`src/rtl/snn_pkg.sv`:
```
// Shared types and arithmetic helpers for the spiking network blocks.
// Functions take the datapath width as an argument so every layer can share them.
package snn_pkg;

  localparam int NUM_CH_DEF = 10;
  localparam int WIDTH_DEF  = 8;

  typedef enum logic [1:0] {
    IDLE,
    ACCUM,
    SCAN,
    DONE
  } wta_state_t;

  // One guard bit above the operand width; clamps instead of wrapping.
  function automatic logic [32:0] sat_add(
    input logic [31:0] a,
    input logic [31:0] b,
    input int          w
  );
    logic [32:0] s;
    logic [32:0] mx;
    mx = (33'd1 << w) - 33'd1;
    s  = {1'b0, a} + {1'b0, b};
    return (s > mx) ? mx : s;
  endfunction

  function automatic logic [31:0] leak(
    input logic [31:0] a,
    input int          sh
  );
    return (sh == 0) ? 32'd0 : (a >> sh);
  endfunction

endpackage

```
`src/rtl/spike_integrator.sv`:
```
// Per-channel saturating, optionally leaky spike accumulator.
// The clear input has priority so a new window always starts from zero.
module spike_integrator
  import snn_pkg::*;
#(
  parameter int WIDTH_P    = WIDTH_DEF,
  parameter int LEAK_SHIFT = 0
) (
  input  logic               clk_i,
  input  logic               rst_ni,
  input  logic               clear_i,
  input  logic               en_i,
  input  logic               spike_i,
  input  logic [WIDTH_P-1:0] weight_i,
  output logic [WIDTH_P-1:0] acc_o
);

  logic [WIDTH_P-1:0] acc_q;
  logic [WIDTH_P-1:0] acc_d;
  logic [WIDTH_P-1:0] inc;
  logic [31:0]        kept;

  always_comb begin
    inc   = spike_i ? weight_i : '0;
    kept  = 32'(acc_q) - leak(32'(acc_q), LEAK_SHIFT);
    acc_d = WIDTH_P'(sat_add(kept, 32'(inc), WIDTH_P));
  end

  always_ff @(posedge clk_i or negedge rst_ni) begin
    if (!rst_ni) begin
      acc_q <= '0;
    end else if (clear_i) begin
      acc_q <= '0;
    end else if (en_i) begin
      acc_q <= acc_d;
    end
  end

  assign acc_o = acc_q;

endmodule

```
`src/rtl/wta_readout.sv`:
```
// Winner-take-all readout: integrate spikes over a window, then scan
// one channel per cycle for the maximum and hand it off on valid/ready.
module wta_readout
  import snn_pkg::*;
#(
  parameter int NUM_CH     = NUM_CH_DEF,
  parameter int WIDTH_P    = WIDTH_DEF,
  parameter int WINDOW     = 64,
  parameter int LEAK_SHIFT = 0,
  parameter int IDX_W      = $clog2(NUM_CH)
) (
  input  logic               clk_i,
  input  logic               rst_ni,
  input  logic               start_i,
  input  logic [NUM_CH-1:0]  spike_i,
  input  logic [WIDTH_P-1:0] weight_i,
  output logic               busy_o,
  output logic               valid_o,
  input  logic               ready_i,
  output logic [WIDTH_P-1:0] max_value_o,
  output logic [IDX_W-1:0]   max_index_o,
  output logic               tie_o
);

  localparam int CNT_W = $clog2(WINDOW + 1);
  localparam logic [CNT_W-1:0] LAST_CNT = CNT_W'(WINDOW - 1);
  localparam logic [IDX_W-1:0] LAST_CH  = IDX_W'(NUM_CH - 1);

  wta_state_t         state_q;
  logic [CNT_W-1:0]   cnt_q;
  logic [IDX_W-1:0]   ptr_q;
  logic [WIDTH_P-1:0] best_q, best_d;
  logic [IDX_W-1:0]   idx_q, idx_d;
  logic               tie_q, tie_d;
  logic               busy_q, valid_q;
  logic [WIDTH_P-1:0] val_q;
  logic [IDX_W-1:0]   oidx_q;
  logic               otie_q;

  logic [WIDTH_P-1:0] acc [NUM_CH];
  logic [WIDTH_P-1:0] cur;
  logic               clear;
  logic               en;

  assign clear = (state_q == IDLE) && start_i;
  assign en    = (state_q == ACCUM);

  for (genvar g = 0; g < NUM_CH; g++) begin : g_ch
    spike_integrator #(
      .WIDTH_P    (WIDTH_P),
      .LEAK_SHIFT (LEAK_SHIFT)
    ) u_int (
      .clk_i    (clk_i),
      .rst_ni   (rst_ni),
      .clear_i  (clear),
      .en_i     (en),
      .spike_i  (spike_i[g]),
      .weight_i (weight_i),
      .acc_o    (acc[g])
    );
  end

  assign cur = acc[ptr_q];

  // Strict greater-than keeps the lowest index on equal values.
  always_comb begin
    best_d = best_q;
    idx_d  = idx_q;
    tie_d  = tie_q;
    if (cur > best_q) begin
      best_d = cur;
      idx_d  = ptr_q;
      tie_d  = 1'b0;
    end else if (cur == best_q && ptr_q != '0) begin
      tie_d = 1'b1;
    end
  end

  always_ff @(posedge clk_i or negedge rst_ni) begin
    if (!rst_ni) begin
      state_q <= IDLE;
      cnt_q   <= '0;
      ptr_q   <= '0;
      best_q  <= '0;
      idx_q   <= '0;
      tie_q   <= 1'b0;
      busy_q  <= 1'b0;
      valid_q <= 1'b0;
      val_q   <= '0;
      oidx_q  <= '0;
      otie_q  <= 1'b0;
    end else begin
      unique case (state_q)
        IDLE: begin
          if (start_i) begin
            state_q <= ACCUM;
            cnt_q   <= '0;
            busy_q  <= 1'b1;
          end
        end
        ACCUM: begin
          cnt_q <= cnt_q + CNT_W'(1);
          if (cnt_q == LAST_CNT) begin
            state_q <= SCAN;
            ptr_q   <= '0;
            best_q  <= '0;
            idx_q   <= '0;
            tie_q   <= 1'b0;
          end
        end
        SCAN: begin
          best_q <= best_d;
          idx_q  <= idx_d;
          tie_q  <= tie_d;
          ptr_q  <= ptr_q + IDX_W'(1);
          if (ptr_q == LAST_CH) begin
            state_q <= DONE;
            busy_q  <= 1'b0;
            valid_q <= 1'b1;
            val_q   <= best_d;
            oidx_q  <= idx_d;
            otie_q  <= tie_d;
          end
        end
        DONE: begin
          if (ready_i) begin
            state_q <= IDLE;
            valid_q <= 1'b0;
          end
        end
        default: state_q <= IDLE;
      endcase
    end
  end

  assign busy_o      = busy_q;
  assign valid_o     = valid_q;
  assign max_value_o = val_q;
  assign max_index_o = oidx_q;
  assign tie_o       = otie_q;

endmodule

```
`config.mk`:
```
export PLATFORM = ihp-sg13g2
export DESIGN_NAME = wta_readout
export DESIGN_NICKNAME = d
export VERILOG_FILES = /design/src/rtl/snn_pkg.sv /design/src/rtl/spike_integrator.sv /design/src/rtl/wta_readout.sv
export SDC_FILE = /design/constraint.sdc
export NUM_CORES = 1
export LEC_CHECK = 0
export BUFFER_PORTS_ARGS = -buffer_cell sg13g2_buf_2
export CAP_MARGIN = 5
export CORE_MARGIN = 24
export CORE_UTILIZATION = 45
export DETAILED_ROUTE_END_ITERATION = 12
export PLACE_DENSITY = 0.71
export SLEW_MARGIN = 20
export SYNTH_ARGS = -nofsm -noshare
export SYNTH_HDL_FRONTEND = slang
export SYNTH_SLANG_ARGS = --single-unit
export TNS_END_PERCENT = 30
```
`constraint.sdc`:
```
create_clock -name clk_i -period 2.2 [get_ports clk_i]
set_clock_uncertainty 0.05 [all_clocks]
set_input_delay 0.22 -clock clk_i [delete_from_list [all_inputs] [get_ports clk_i]]
set_output_delay 0.22 -clock clk_i [all_outputs]
set_load 0.02 [all_outputs]
```
# Word-level counts from Yosys, hierarchy flattened

Index checks and enable logic that the tools add are counted.

Add/subtract/negate cells: 12
$lt $le $gt $ge: 12
Equal/unequal tests: 10
Mux-type cells: 67
Bitwise gates (word level): 1
Reductions and logical operators: 15

Operator list:

| kind                                                          | count |
|---|---|
| two-way mux 8 bit                                             | 44 |
| adder 8 x 8 -> 9 bit                                          | 10 |
| greater-than comparator 9 x 8 -> 1 bit, second input constant | 10 |
| binary-select mux 8 bit (select 4 bit)                        | 1 |
| case mux 4 bit (2 select lines)                               | 2 |
| case mux 8 bit (2 select lines)                               | 1 |
| case mux 7 bit (2 select lines)                               | 1 |
| nonzero test 2 bit                                            | 5 |
| equality test 8 bit                                           | 1 |
| greater-than comparator 8 bit                                 | 1 |
| two-way mux 2 bit                                             | 4 |
| two-way mux 4 bit                                             | 2 |
| case mux 2 bit (4 select lines)                               | 1 |
| adder 7 x 1 -> 7 bit, second input constant                   | 1 |
| equality test 7 x 6 -> 1 bit, second input constant           | 1 |
| two-way mux 1 bit                                             | 7 |
| two-way mux 7 bit                                             | 1 |
| != test 2 bit, second input constant                          | 3 |
| case mux 1 bit (2 select lines)                               | 3 |
| AND reduction 2 bit                                           | 3 |
| AND reduction 3 bit                                           | 2 |
| greater-or-equal comparator 5 bit, second input constant      | 1 |
| NOT 4 -> 5 bit                                                | 1 |
| adder 4 x 1 -> 4 bit, second input constant                   | 1 |
| other kinds (8)                                               | 10 |

Register bits after elaboration: 121
Input port bits: 22
Output and inout port bits: 15
Logic and storage cells: 138

# Depth between registers and ports, before layout

Gate-level depths: netlist (run 1).

Depth after elaboration: 9
Depth in mapped cells: 15
Mapped depth without buffers: 9

# Modules after synthesis

A second synthesis (run 1) with hierarchy kept.

Cells, all modules: 1458
Area total of the unflattened synthesis: 19853.7 um2

Modules (own cells, without submodules):

| module           | instances | cells each | area an instance (um2) | seq. area each (um2) |
|---|---|---|---|---|
| spike_integrator | 10        | 107        | 1406.1                 | 391.9 |
| wta_readout      | 1         | 388        | 5792.9                 | 2008.5 |

# Least setup slack after synthesis (run 1)

OpenSTA, ideal clock, no wires.

Path kind: register to register
From: register ptr_q[3]
To: register best_q[0]
Setup time: 0.122 ns
Data arrival time: 1.762 ns
Required time: 2.028 ns
Path slack: 0.265 ns
Stages on the path, launching flop included: 14
Buffers on the path: 4
Period minus slack after synthesis: 1.935 ns
Cell sequence: dfrbpq_1 buf_16 nor2b_2 and2_2 buf_8 a221oi_1 and3_1 a21o_1 nor3_1 a221oi_1 buf_4 a21o_2 buf_8 mux2_1

Word-level cells in the longest chain between the ends: 7

RTL lines:

| what                                                   | RTL line           | RTL |
|---|---|---|
| start, declared                                        | wta_readout.sv:31  | `logic [IDX_W-1:0] ptr_q;` |
| start signal, assigned                                 | wta_readout.sv:115 | `ptr_q <= ptr_q + IDX_W'(1);` |
| NOT 4 -> 5 bit (implied by the code) *                 | wta_readout.sv:63  | `assign cur = acc[ptr_q];` |
| binary-select mux 8 bit (select 4 bit) *               | wta_readout.sv:63  |  |
| two-way mux 8 bit (implied by the code) * (2 in a row) | wta_readout.sv:63  |  |
| greater-than comparator 8 bit                          | wta_readout.sv:70  | `if (cur > best_q) begin` |
| two-way mux 8 bit *                                    | wta_readout.sv:70  |  |
| case mux 8 bit (2 select lines) *                      | wta_readout.sv:93  | `unique case (state_q)` |
| end signal, assigned                                   | wta_readout.sv:112 | `best_q <= best_d;` |
| end, declared                                          | wta_readout.sv:32  | `logic [WIDTH_P-1:0] best_q, best_d;` |

Mark *: on every way between the ends. The rest lies on a longest branch, timed or not. The select of a mux whose other input is x is not followed.
A chain may end at the register's enable or synchronous reset.

# Worst setup path in the final report (run 1)

From: register ptr_q[0]
To: register idx_q[3]

Word-level cells in the longest chain between the ends: 7

RTL lines:

| what                                                 | RTL line           | RTL |
|---|---|---|
| NOT 4 -> 5 bit (implied by the code)                 | wta_readout.sv:63  |  |
| binary-select mux 8 bit (select 4 bit)               | wta_readout.sv:63  |  |
| two-way mux 8 bit (implied by the code) (2 in a row) | wta_readout.sv:63  |  |
| greater-than comparator 8 bit                        | wta_readout.sv:70  |  |
| two-way mux 4 bit                                    | wta_readout.sv:70  |  |
| case mux 4 bit (2 select lines)                      | wta_readout.sv:93  |  |
| end signal, assigned                                 | wta_readout.sv:113 | `idx_q <= idx_d;` |
| end, declared                                        | wta_readout.sv:33  | `logic [IDX_W-1:0] idx_q, idx_d;` |

No other way between the ends. The select of a mux whose other input is x is not followed.

==> run summary, run 1 <==
Total power for the finished layout comes to 10.20 mW. The detail route stage leaves a number of antenna-violating nets equal to 0. The first detailed-routing pass took 5 iterations. Across all layers, the routed design uses 11,900 vias. The clock transition at the register clock pins on the worst setup and hold paths after CTS is approximately 0.02 ns. The count of cells along the worst hold path is 3.

The die is 256.9 um tall. The worst hold path begins at spike_i[6]. The biggest fanout along the worst timing path came out at 8.

The number of placed instances, taps included, is 1,614. The final core area utilization is between 50% and 60%. For this run the aggregate overflow at the end of global routing stands at 0.

The logic depth of the worst register-to-register path came out at 13. At the end of routability-driven placement, the weighted congestion stood at ~0.52. The clock root buffer is sg13g2_buf_8.

The number of endpoints with negative hold slack in the final report came out at 0. In the synthesized netlist, the number of instances is 1,548. The final critical delay including setup and external delays is ~2.1 ns. The total standard cell area after synthesis came out at 19,640 sq um.

The number of clock buffers added by TritonCTS is between 40 and 50. The power per cell area came out at between 400 and 500 nW/um^2. The run finished, with violations left.

The via count of the first global-routing pass came out at 11,280. The number of H-tree branching levels came out at 5. The most common library cell in the layout ignoring fill and taps is sg13g2_o21ai_1.

The kind of end point of the critical path is a flop. Detailed placement finished with a half-perimeter wire length of 38,010 um. The worst setup slack for register-to-register paths is 0.11 ns. The post-synthesis average cell area came out at 12.69 sq um.

The static leakage power is 1430 nW. The worst path meets setup with approximately 0.11 ns of slack. The number of antenna violations at the first check in global routing came out at 0.

The internal power of the cells totals between 7 and 8 mW. The clock passes through at most 3 buffers. Setup repair after global routing left no endpoint under its margin. The max-fanout violation count is 1. The highest achievable clock rate came out at between 400 and 500 MHz. The startpoint identified for the worst register-to-register timing path is ptr_q[0].

The number of storage elements in the synthesis netlist came out at 121. The number of DRC violations after detailed-routing iteration 0 came out at between 800 and 900. The number of port buffers is 36. After detailed routing, the number of vias per cell comes to 7.101.

The end point of the most critical hold path is g_ch[6].u_int.acc_o[0]. The total number of tap cells came out at 0. The layout filler cell count is around 2,500. The all-layer global routing usage came out at 9.707%.

The data arrival time at the worst-slack endpoint came out at around 2.3 ns. For the final routed database, the setup TNS stands at 0 ns. The core box area is 42,620 sq um. The final period utilization is a little over nine tenths. At the worst endpoint, the required time is 2.40 ns. The floorplan step defined a die boundary enclosing 66,010 sq um. The worst setup slack after placement came out at between 0.015 and 0.02 ns. The final number of max-transition violations is 0. In this run the tightest slew margin relative to its limit is 74.76%.

The worst register-to-register path ends at idx_q[3]. The type of the worst setup path is flop to flop. Net switching is 30.76% of the power. The number of diodes came out at 0.

The worst hold path belongs to the class input port to flop. The starting utilization of the core area came out at between 40% and 50%. The total routed wirelength came out at between 40,000 and 50,000 um.

The chip width is between 200 and 300 um. The source-to-sink clock delay at the later pin of the worst-skew pair came out at approximately 0.37 ns. The tree built by TritonCTS fans out to 121 sinks. In this run, flip-flops and latches consume 39.1% of the power. The switching power is between 3 and 4 mW. In the routed design, unresolved DRC markers number 0. The pin count of the biggest net entering global routing came out at 17. The final non-filler cell total came out at 1,676. The worst setup path is launched from a flop. The area growth from synthesis to final layout is 10.59%. The combinational share of power is around 31%.

The number of top-level design ports is 37. The net count after synthesis came out at 1,570. The first global-routing pass estimated 75,710 um of wire. The top cell types in the final layout, fill and taps aside, are sg13g2_o21ai_1 (194), sg13g2_buf_1 (172), sg13g2_nand2_1 (162). TritonCTS built the clock tree. The checks that failed: max-fanout violations. At the pin with the least slew margin, the transition time is ~0.63 ns.

The fraction of power consumed by the clock network is 30.3%. The max capacitance violation total came out at 0. The count of warnings emitted by yosys came out at 1. The distinct cell type count of the synthesized netlist came out at 38.

The per-cell routed wire length came out at 29.02 um. The number of setup violations in the final report came out at 0. The peak ir drop on the vdd network came out at 9.861 mV. The net total in the final layout is 1,693.

The row count came out at 54. The fraction of final layout cells sized beyond drive strength 1 came out at 7.876%. The fraction of the yosys area taken by sequential cells is 30.18%.
-- through the flow --
stage          cell area, sq um  hold slack (ns)
5_1_grt                   21720          0.04141
6_report                  21720          0.05580
3_3_place_gp              20090           0.2275
3_5_place_dp              20090           0.2296
2_1_floorplan             19640           0.2199
4_1_cts                   21660          0.03706
-- area by class of cell --
type                       instances  area [sq um]  share of cell area, %
multi-input combinational       1171         11740                  54.05
sequential                       121          5929                  27.29
timing repair buffer             245          2050                  9.438
clock buffer                      49          1504                  6.924
inverter                          83         459.0                  2.113
clock inverter                     7         38.10                 0.1754
-- metal layers --
layer,global-route usage [%],wire length [um],vias up
Metal1,-,-,5810
Metal2,22.43,22620,5560
Metal3,16.63,23040,524
Metal4,0.3234,2887,8
Metal5,0,87,-
-- worst max-delay path by stage --
stage | startpoint | to
2_1_floorplan | ptr_q[3] | best_q[0]
3_3_place_gp | ptr_q[0] | max_value_o[0]
3_5_place_dp | ptr_q[1] | max_value_o[0]
4_1_cts | ptr_q[1] | max_value_o[0]
5_1_grt | ptr_q[1] | max_index_o[0]
6_report | ptr_q[0] | idx_q[3]
-- sequential cells by signal, indices dropped and copies added, names as in the netlist --
register and count:
state_q 2, ptr_q 4, cnt_q 7, g_ch.u_int.acc_o 80, max_value_o 8, idx_q 4
max_index_o 4, best_q 8, busy_o 1, valid_o 1, tie_q 1, tie_o 1
-- worst max-delay path, stage by stage (launching register included) --
cell	delay, ns
sg13g2_dfrbpq_1	0.19
sg13g2_buf_8	0.11
sg13g2_buf_4	0.12
sg13g2_buf_4	0.12
sg13g2_mux2_1	0.18
sg13g2_nand3_1	0.06
sg13g2_nand2_1	0.11
sg13g2_or3_1	0.19
sg13g2_a221oi_1	0.21
sg13g2_nand4_1	0.18
sg13g2_nand2_1	0.07
sg13g2_a21o_2	0.13
sg13g2_buf_8	0.11
sg13g2_mux2_1	0.16
-- Yosys cell counts, drive strengths merged --
cell type,number,area [sq um]
nor3,62,562.5
a21o,58,738.5
nand3b,2,25.40
or4,4,58.06
nand2b,3,27.22
dfrbpq,121,5928
xnor2,46,667.7
mux4,11,419.1
or3,5,63.50
xor2,1,14.52
o21ai,194,1760
and4,2,29.03
nor2,162,1179
and2,20,183.3
nor2b,15,139.7
nand2,162,1176
nand3,91,825.6
a22oi,67,726.9
nor4,18,217.7
and3,21,266.7
or2,20,181.4
mux2,30,544.3
a21oi,93,849.1
buf,173,1519
nand4,37,402.8
inv,83,453.6
a221oi,47,682.2
-- cell families (layout without fill, tap and decap cells) --
| logic type | after synthesis | count (layout) | synth area share (%) |
|---|---|---|---|
| multiplexers | 41 | 41 | 4.905 |
| AO/OA/AOI/OAI | 459 | 459 | 24.22 |
| flip-flops | 121 | 121 | 30.18 |
| XOR/XNOR | 47 | 47 | 3.474 |
| buffers and inverters | 256 | 384 | 10.04 |
| AND/OR/NAND/NOR | 624 | 624 | 27.18 |
-- power by group through the flow --
stage / combinational (mW) / sequential (mW) / clock [mW]
finish: 3.12 / 3.99 / 3.09
floorplan: 2.65 / 3.67 / 0
CTS: 3.03 / 3.98 / 3.08
detailed placement: 3.01 / 4.00 / 0
global route: 3.43 / 4.05 / 3.21
global placement: 2.93 / 3.99 / 0
-- what timing repair did --
action / CTS / global route
hold endpoints to repair: 2 / 0
setup buffers: 0 / 4
setup endpoints to repair: 0 / 24
hold buffers: 2 / 0
gates resized for setup: 0 / 10
No activity file was read; power rests on OpenSTA's default activity.
==> run 2, diff against run 1 <==
- CTS_CLUSTER_SIZE: unset -> 5
- GPL_TIMING_DRIVEN: unset -> 0
- clock period: 2.2 -> 2.5 ns (I/O delays scaled with it)
==> run summary, run 2 (synthesis results as in run 1) <==
The run finished, with violations left. The checks that failed: max-fanout violations. The row count came out at 54 (unchanged).

The vias per cell came out at 7.415 (+4.4%). The CTS buffer count is 49 (unchanged). The biggest fanout along the worst timing path came out at 8 (unchanged). The antenna violation net count after detailed routing came out at 0 (unchanged).

The layer flagged by global routing as most heavily used is Metal2. The number of DRC violations after detailed routing was 0 (unchanged). The net total in the final layout is 1,797 (+6.1%).

The normalized max-slew margin came to 80.18% (+5.4 points). The final non-filler cell total is 1,780 (+6.2%). The maximum clock path buffer count was 3 (unchanged). The pin count of the biggest net entering global routing came out at 17 (unchanged).

The number of DRC violations after detailed-routing iteration 0 came to 1,411 (+68%). The peak ir drop on the vdd network is 13.70 mV (+39%). The final period utilization came out at 97.47% (+2.6 points).

The post-detailed-placement cell area came to 20,790 sq um (+3.5%). The global routing Metal4 resource utilization came out at 1.525% (+1.2 points). The sum of net half-perimeters after detailed placement came out at 48,390 um (+27%). The worst setup path is captured at a flop.

The source-to-sink clock delay at the later pin of the worst-skew pair is 0.38 ns (about the same). The clock transition at the register clock pins on the worst setup and hold paths after CTS is 0.03 ns (about the same). The transition time at the pin with the least slew margin came out at 0.4971 ns (-0.1357 ns). The final core area utilization came to 53.51% (+2.5 points). Setup repair after global routing could not meet its margin everywhere. The total number of tap cells was 0 (unchanged). The height of the chip is 256.9 um (unchanged). The number of flip-flops under the largest register name came out at 80 (unchanged). The worst path required time is 2.71 ns (+0.31 ns). The data arrival time at the worst-slack endpoint is 2.65 ns (+0.36 ns). The final number of max-transition violations came to 0 (unchanged). The first-pass detailed-route iteration total is 5 (unchanged). The Metal2 track demand over resource came out at 28.94% (+6.5 points). The total via count in the routed design came to 13,200 (+11%).

The Metal3 usage is 19.08% (+2.5 points). The number of top-level design ports came to 37 (unchanged). The tree is rooted in a sg13g2_buf_8. The fraction of final layout cells sized beyond drive strength 1 is 7.921% (+0.045 points). TritonCTS built the clock tree.

In the layout the commonest cells are sg13g2_buf_1 (272), sg13g2_o21ai_1 (194), sg13g2_nand2_1 (160), sg13g2_nor2_1 (160), sg13g2_dfrbpq_1 (121). The static leakage power is 1371 nW (-4.1%). The power per cell area is 423.5 nW/um^2 (-9.8%). STA classifies the critical path startpoint as a flop. The area growth from synthesis to final layout is 16.10%. The number of diodes came out at 0 (unchanged).

The die area is 66,010 sq um (unchanged). The total routed wirelength came out at 61,560 um (+27%). The core box area is 42,620 sq um (unchanged).

The chip width is 256.9 um (unchanged). The max capacitance violation total is 0 (unchanged). The library cell used most frequently in the layout, excluding fill and tap cells, is sg13g2_buf_1. The final critical delay including setup and external delays was 2.437 ns (+0.3498 ns). The number of H-tree branching levels is 5 (unchanged).

The area taken by flip-flops and latches came out at 5928 sq um (about the same). The highest achievable clock rate is 410.4 MHz (-14%). The multi-input combinational cell area came out at 11,770 sq um (+0.26%). The worst setup slack for register-to-register paths came out at 0.06 ns (-0.05 ns). The per-cell routed wire length is 34.58 um (+19%). The worst min-delay path category is input port to flop.

The aggregate global routing overflow is 0 (unchanged). The number of antenna violations at the first check in global routing came out at 0 (unchanged). The final weighted congestion of routability-driven global placement was 0.5238 (+1.1%). The final cell area excluding filler cells came out at 22,810 sq um (+5.0%). The via count of the first global-routing pass came out at 11,770 (+4.4%).

The number of endpoints with negative hold slack in the final report is 0 (unchanged). The setup TNS is 0 ns (unchanged). The max-fanout violation count was 1 (unchanged). The layout filler cell count is 2,477 (-0.72%). The number of placed instances with taps included is 1,699 (+5.3%). The starting utilization of the core area came to 46.09% (unchanged). The number of port buffers is 26 (-28%). The number of setup violations in the final report came out at 0 (unchanged). The all-layer global routing usage is 12.13% (+2.4 points). The global-route wire length before repair came out at 90,090 um (+19%). The TritonCTS sink count is 121 (unchanged). The critical path is of the flop to flop type.
run 2: worst paths after layout:
check	startpoint	cells past startpoint	endpoint
worst max-delay path	ptr_q[0]	18	best_q[4]
worst min-delay path	start_i	3	busy_o
max in group asynchronous	rst_ni	5	cnt_q[2]
min in group asynchronous	rst_ni	2	g_ch[7].u_int.acc_o[3]
worst max register to register	ptr_q[0]	18	best_q[4]
worst min register to register	max_index_o[2]	2	max_index_o[2]
run 2: worst max-delay path: stages, from the launching register on:
cell and delay, ns:
sg13g2_dfrbpq_1 0.18, sg13g2_buf_8 0.08, sg13g2_buf_16 0.07, sg13g2_buf_16 0.08
sg13g2_buf_16 0.07, sg13g2_buf_16 0.08, sg13g2_buf_16 0.07, sg13g2_buf_16 0.07
sg13g2_o21ai_1 0.25, sg13g2_a22oi_1 0.18, sg13g2_buf_2 0.11, sg13g2_or2_1 0.10
sg13g2_a221oi_1 0.22, sg13g2_nand4_1 0.17, sg13g2_buf_2 0.12, sg13g2_nand2_2 0.03
sg13g2_a21o_2 0.11, sg13g2_buf_16 0.10, sg13g2_mux2_1 0.16
run 2: power by group:
part	internal, mW	switching, mW	total [mW]
Clock	1.90	0.839	2.74
Combinational	1.55	2.08	3.62
Sequential	3.08	0.215	3.29
Total	6.53	3.13	9.66
run 2: metrics by stage:
step / power [mW] / hold WS, ns / setup WS, ns
floorplan: 5.557 / 0.2199 / 0.5654
global placement: 6.293 / 0.2214 / 0.1549
detailed placement: 6.509 / 0.2385 / -1.276
CTS: 9.413 / 0.008121 / 0.003734
global route: 10.04 / -0.005417 / -0.04838
finish: 9.659 / 0.03647 / 0.06331
run 2: final cells by class:
| cell class | instances | area share (%) |
|---|---|---|
| Clock inverter | 7 | 0.1671 |
| Inverter | 83 | 1.989 |
| Timing Repair Buffer | 177 | 6.802 |
| Buffer | 172 | 6.826 |
| Clock buffer | 49 | 6.596 |
| Multi-Input combinational cell | 1171 | 51.63 |
| Sequential cell | 121 | 25.99 |
run 2: metal layers:
layer   wire [um]  part of all wire (%)
Metal2      26290                    43
Metal3      26980                    44
Metal4       7799                    13
Metal5        494                  0.80
run 2: timing repair:
action / 4_1_cts / 5_1_grt
hold buffers: 0 / 0
endpoints found under the hold margin: 0 / 0
setup buffers: 10 / 16
pin swaps: 6 / 8
resized for setup: 30 / 15
setup endpoints to repair: 25 / 40
==> run 3, diff against run 2 <==
- SYNTH_HIERARCHICAL: unset -> 1
==> run summary, run 3 <==
The run finished, with violations left. The final reports fail on max-fanout violations. The number of instances in the synthesized netlist came to 1,458 (-5.8%).

Relative to the synthesized area, the layout overhead comes to 14.91%. The number of diodes was 0 (unchanged). The total standard cell area after synthesis came out at 19,850 sq um (+1.1%). The count of hold buffers inserted by post-cts repair came to 0 (unchanged). Ranked by instance count, the synthesized netlist is headed by sg13g2_nor2_1 (191), sg13g2_o21ai_1 (165), sg13g2_a21oi_1 (125). STA classifies the critical path endpoint as a flop.

The number of port buffers is 26 (unchanged). The power per cell area is 419.1 nW/um^2 (-1.0%). The worst setup slack for register-to-register paths was 0.11 ns (+0.05 ns). The wire length the detailed router placed on Metal2 is 23,530 um (-11%). The peak ir drop on the vdd network came out at 9.388 mV (-31%). The pin count of the biggest net entering global routing was 17 (unchanged). The max capacitance violation total came out at 0 (unchanged).

The critical path in this run is classified as flop to flop. The clock transition at the register clock pins on the worst setup and hold paths after CTS is 0.02 ns (about the same). The chip width came out at 258.1 um (+0.44%).

The final weighted congestion of routability-driven global placement came to 0.4781 (-8.7%). The TritonCTS sink count is 121 (unchanged). The total number of tap cells was 0 (unchanged). The worst min-delay path category is input port to flop.

The wire length on Metal4 is 2992 um (-62%). The max-fanout violation count came to 1 (unchanged). The biggest fanout along the worst timing path came to 8 (unchanged). The antenna violation net count after detailed routing came to 0 (unchanged).

The normalized max-slew margin is 85.94% (+5.8 points). The per-cell routed wire length came out at 28.46 um (-18%). The distinct cell type count of the synthesized netlist is 35 (-7.9%). The library cell used most frequently in the layout, excluding fill and tap cells, is sg13g2_nor2_1. The worst register-to-register path ends at best_q[2]. The number of placed instances with taps included came to 1,620 (-4.6%). The core box area came out at 42,820 sq um (+0.46%). The share of the synthesized area in the top cell type came out at 29.86% (-0.32 points).

The all-layer global routing usage came out at 9.596% (-2.5 points). The source-to-sink clock delay at the later pin of the worst-skew pair is 0.38 ns (about the same). The number of DRC violations after detailed routing is 0 (unchanged).

In this run the most critical hold path is launched from spike_i[2]. The maximum clock path buffer count is 3 (unchanged). The number of storage elements in the synthesis netlist is 121 (unchanged).

The starting utilization of the core area came out at 46.37% (+0.28 points). The highest achievable clock rate came out at 418.4 MHz (+1.9%). The post-detailed-placement cell area came out at 21,080 sq um (+1.4%). The path with the worst hold slack has its endpoint at g_ch[2].u_int/acc_o[7].

STA classifies the critical path startpoint as a flop. The final cell area excluding filler cells is 22,820 sq um (about the same). The final number of max-transition violations came out at 0 (unchanged). The number of setup violations in the final report is 0 (unchanged). The aggregate global routing overflow was 0 (unchanged). The global-route wire length before repair is 74,920 um (-17%). The number of endpoints with negative hold slack in the final report was 0 (unchanged). The final critical delay including setup and external delays is 2.390 ns (-0.04641 ns).

TritonCTS built the clock tree. The final period utilization came to 95.61% (-1.9 points). The total via count in the routed design is 11,670 (-12%). The sum of net half-perimeters after detailed placement came to 36,860 um (-24%).

Leaving out fill and tap cells, the most frequent cells in the layout are sg13g2_nor2_1 (191), sg13g2_o21ai_1 (165), sg13g2_buf_1 (153). The post-synthesis average cell area came out at 13.62 sq um (+7.3%). The transition time at the pin with the least slew margin came out at 0.3525 ns (-0.1446 ns). The count of warnings emitted by yosys came to 13 (+12). The number of DRC violations after detailed-routing iteration 0 is 932 (-34%). The number of top-level design ports came out at 37 (unchanged). The count of cells along the worst hold path was 3 (unchanged). The fraction of final layout cells sized beyond drive strength 1 came to 11.66% (+3.7 points).

The net count after synthesis came to 1,480 (-5.7%). The number of H-tree branching levels is 5 (unchanged). The data arrival time at the worst-slack endpoint came out at 2.59 ns (-0.06 ns). The total design power is 9.562 mW (-1.0%). The first-pass detailed-route iteration total came out at 5 (unchanged). The number of flip-flops under the largest register name is 80 (unchanged).

The launch point of the worst reg-to-reg path is ptr_q[0]. The worst setup slack after placement is -0.8090 ns (+0.4671 ns). The row count was 54 (unchanged). In the post-synthesis netlist, the cell with the most instances is sg13g2_nor2_1. The setup slack of the critical path after layout came out at 0.1097 ns (+0.04641 ns). CTS placed an instance of sg13g2_buf_8 at the clock tree root.

The Metal3 routed wirelength is 21,520 um (-20%). The net total in the final layout came to 1,706 (-5.1%). The via count of the first global-routing pass is 11,100 (-5.7%). The total routed wirelength was 48,080 um (-22%). The final non-filler cell total came out at 1,689 (-5.1%). The CTS buffer count came out at 49 (unchanged). The worst path required time is 2.70 ns (about the same). The final core area utilization was 53.29% (-0.22 points). Sorting the synthesized cells by area gives the leading types as sg13g2_dfrbpq_1 (30%), sg13g2_o21ai_1 (7.5%), sg13g2_nor2_1 (7.0%). The die area is 66,590 sq um (+0.88%). The synthesized design spends more area on one cell type than any other, namely sg13g2_dfrbpq_1.

The vias per cell came to 6.906 (-6.9%). For this run, the leading register cell type out of synthesis is sg13g2_dfrbpq_1. The fraction of the yosys area taken by sequential cells was 29.86% (-0.32 points). The height of the chip is 258.1 um (+0.44%). The number of antenna violations at the first check in global routing is 0 (unchanged). The logic depth of the worst register-to-register path came to 18 (unchanged). The static leakage power came to 1410 nW (+2.8%).
## run 3: cell count changes after synthesis, moves of 33 or more
| cell | delta |
|---|---|
| sg13g2_a22oi_1 | -34 |
| sg13g2_and2_1 | +60 |
| sg13g2_mux2_1 | +41 |
| sg13g2_nand2_1 | -57 |
| sg13g2_a21oi_1 | +33 |
| sg13g2_buf_1 | -129 |
## run 3: area by class of cell
class	instances	area [sq um]
inverters	89	792.9
flip-flops and latches	121	5929
clock inverters	7	38.10
plain buffers	59	1058
repair buffers	175	1399
clock buffers	49	1504
fillers	2431	20000
multi-input cells	1189	12090
## run 3: how the worst max path moves through the flow
stage               startpoint                      to  slack, ns  depth (start not counted)
floorplan             ptr_q[0]                idx_q[1]       0.60                         13
global placement       start_i  g_ch[3].u_int/acc_o[0]        0.1                          7
detailed placement    ptr_q[0]               best_q[2]      -0.81                         17
CTS                   ptr_q[0]               best_q[2]       0.05                         16
global route          ptr_q[0]               best_q[2]      -0.02                         18
finish                ptr_q[0]               best_q[2]       0.11                         18
## run 3: what timing repair did
action,4_1_cts,5_1_grt
resized for setup,16,4
setup endpoints to repair,25,18
setup buffers,7,6
pin swaps,6,5
## run 3: layer usage
metal | track usage [%] | part of all wire (%) | up-vias
Metal5 | 0 | 0.081 | -
Metal4 | 0.3797 | 6.2 | 2
Metal3 | 15.14 | 45 | 502
Metal2 | 23.79 | 49 | 5381
Metal1 | - | - | 5780
## run 3: cell families after synthesis
logic type / synth area share [%]
AO/OA/AOI/OAI: 24.06
XOR/XNOR: 2.486
buffers and inverters: 9.322
flip-flops: 29.86
multiplexers: 7.064
AND/OR/NAND/NOR: 27.22
## run 3: power by group
| group | internal, mW | switching, mW | total (mW) |
|---|---|---|---|
| registers | 3.23 | 0.539 | 3.77 |
| logic | 1.45 | 1.66 | 3.10 |
| clock network | 1.90 | 0.781 | 2.68 |
## run 3: critical path, cell delays in order (launching register included)
cell	delay, ns
sg13g2_dfrbpq_2	0.20
sg13g2_buf_16	0.08
sg13g2_buf_8	0.10
sg13g2_buf_8	0.09
sg13g2_buf_8	0.10
sg13g2_buf_4	0.09
sg13g2_buf_8	0.08
sg13g2_mux2_1	0.15
sg13g2_nand3_1	0.18
sg13g2_buf_1	0.12
sg13g2_a221oi_1	0.15
sg13g2_a21o_1	0.12
sg13g2_a22oi_1	0.08
sg13g2_o21ai_1	0.06
sg13g2_buf_4	0.13
sg13g2_nand3_1	0.11
sg13g2_buf_4	0.12
sg13g2_buf_4	0.11
sg13g2_mux2_1	0.15
## run 3: through the flow
step / TNS, ns / hold WS, ns
after global placement: 0 / 0.2263
after floorplan: 0 / 0.2168
after global routing: -0.02961 / 0.02736
after CTS: 0 / 0.01030
final: 0 / 0.02003
after detailed placement: -15.02 / 0.2338
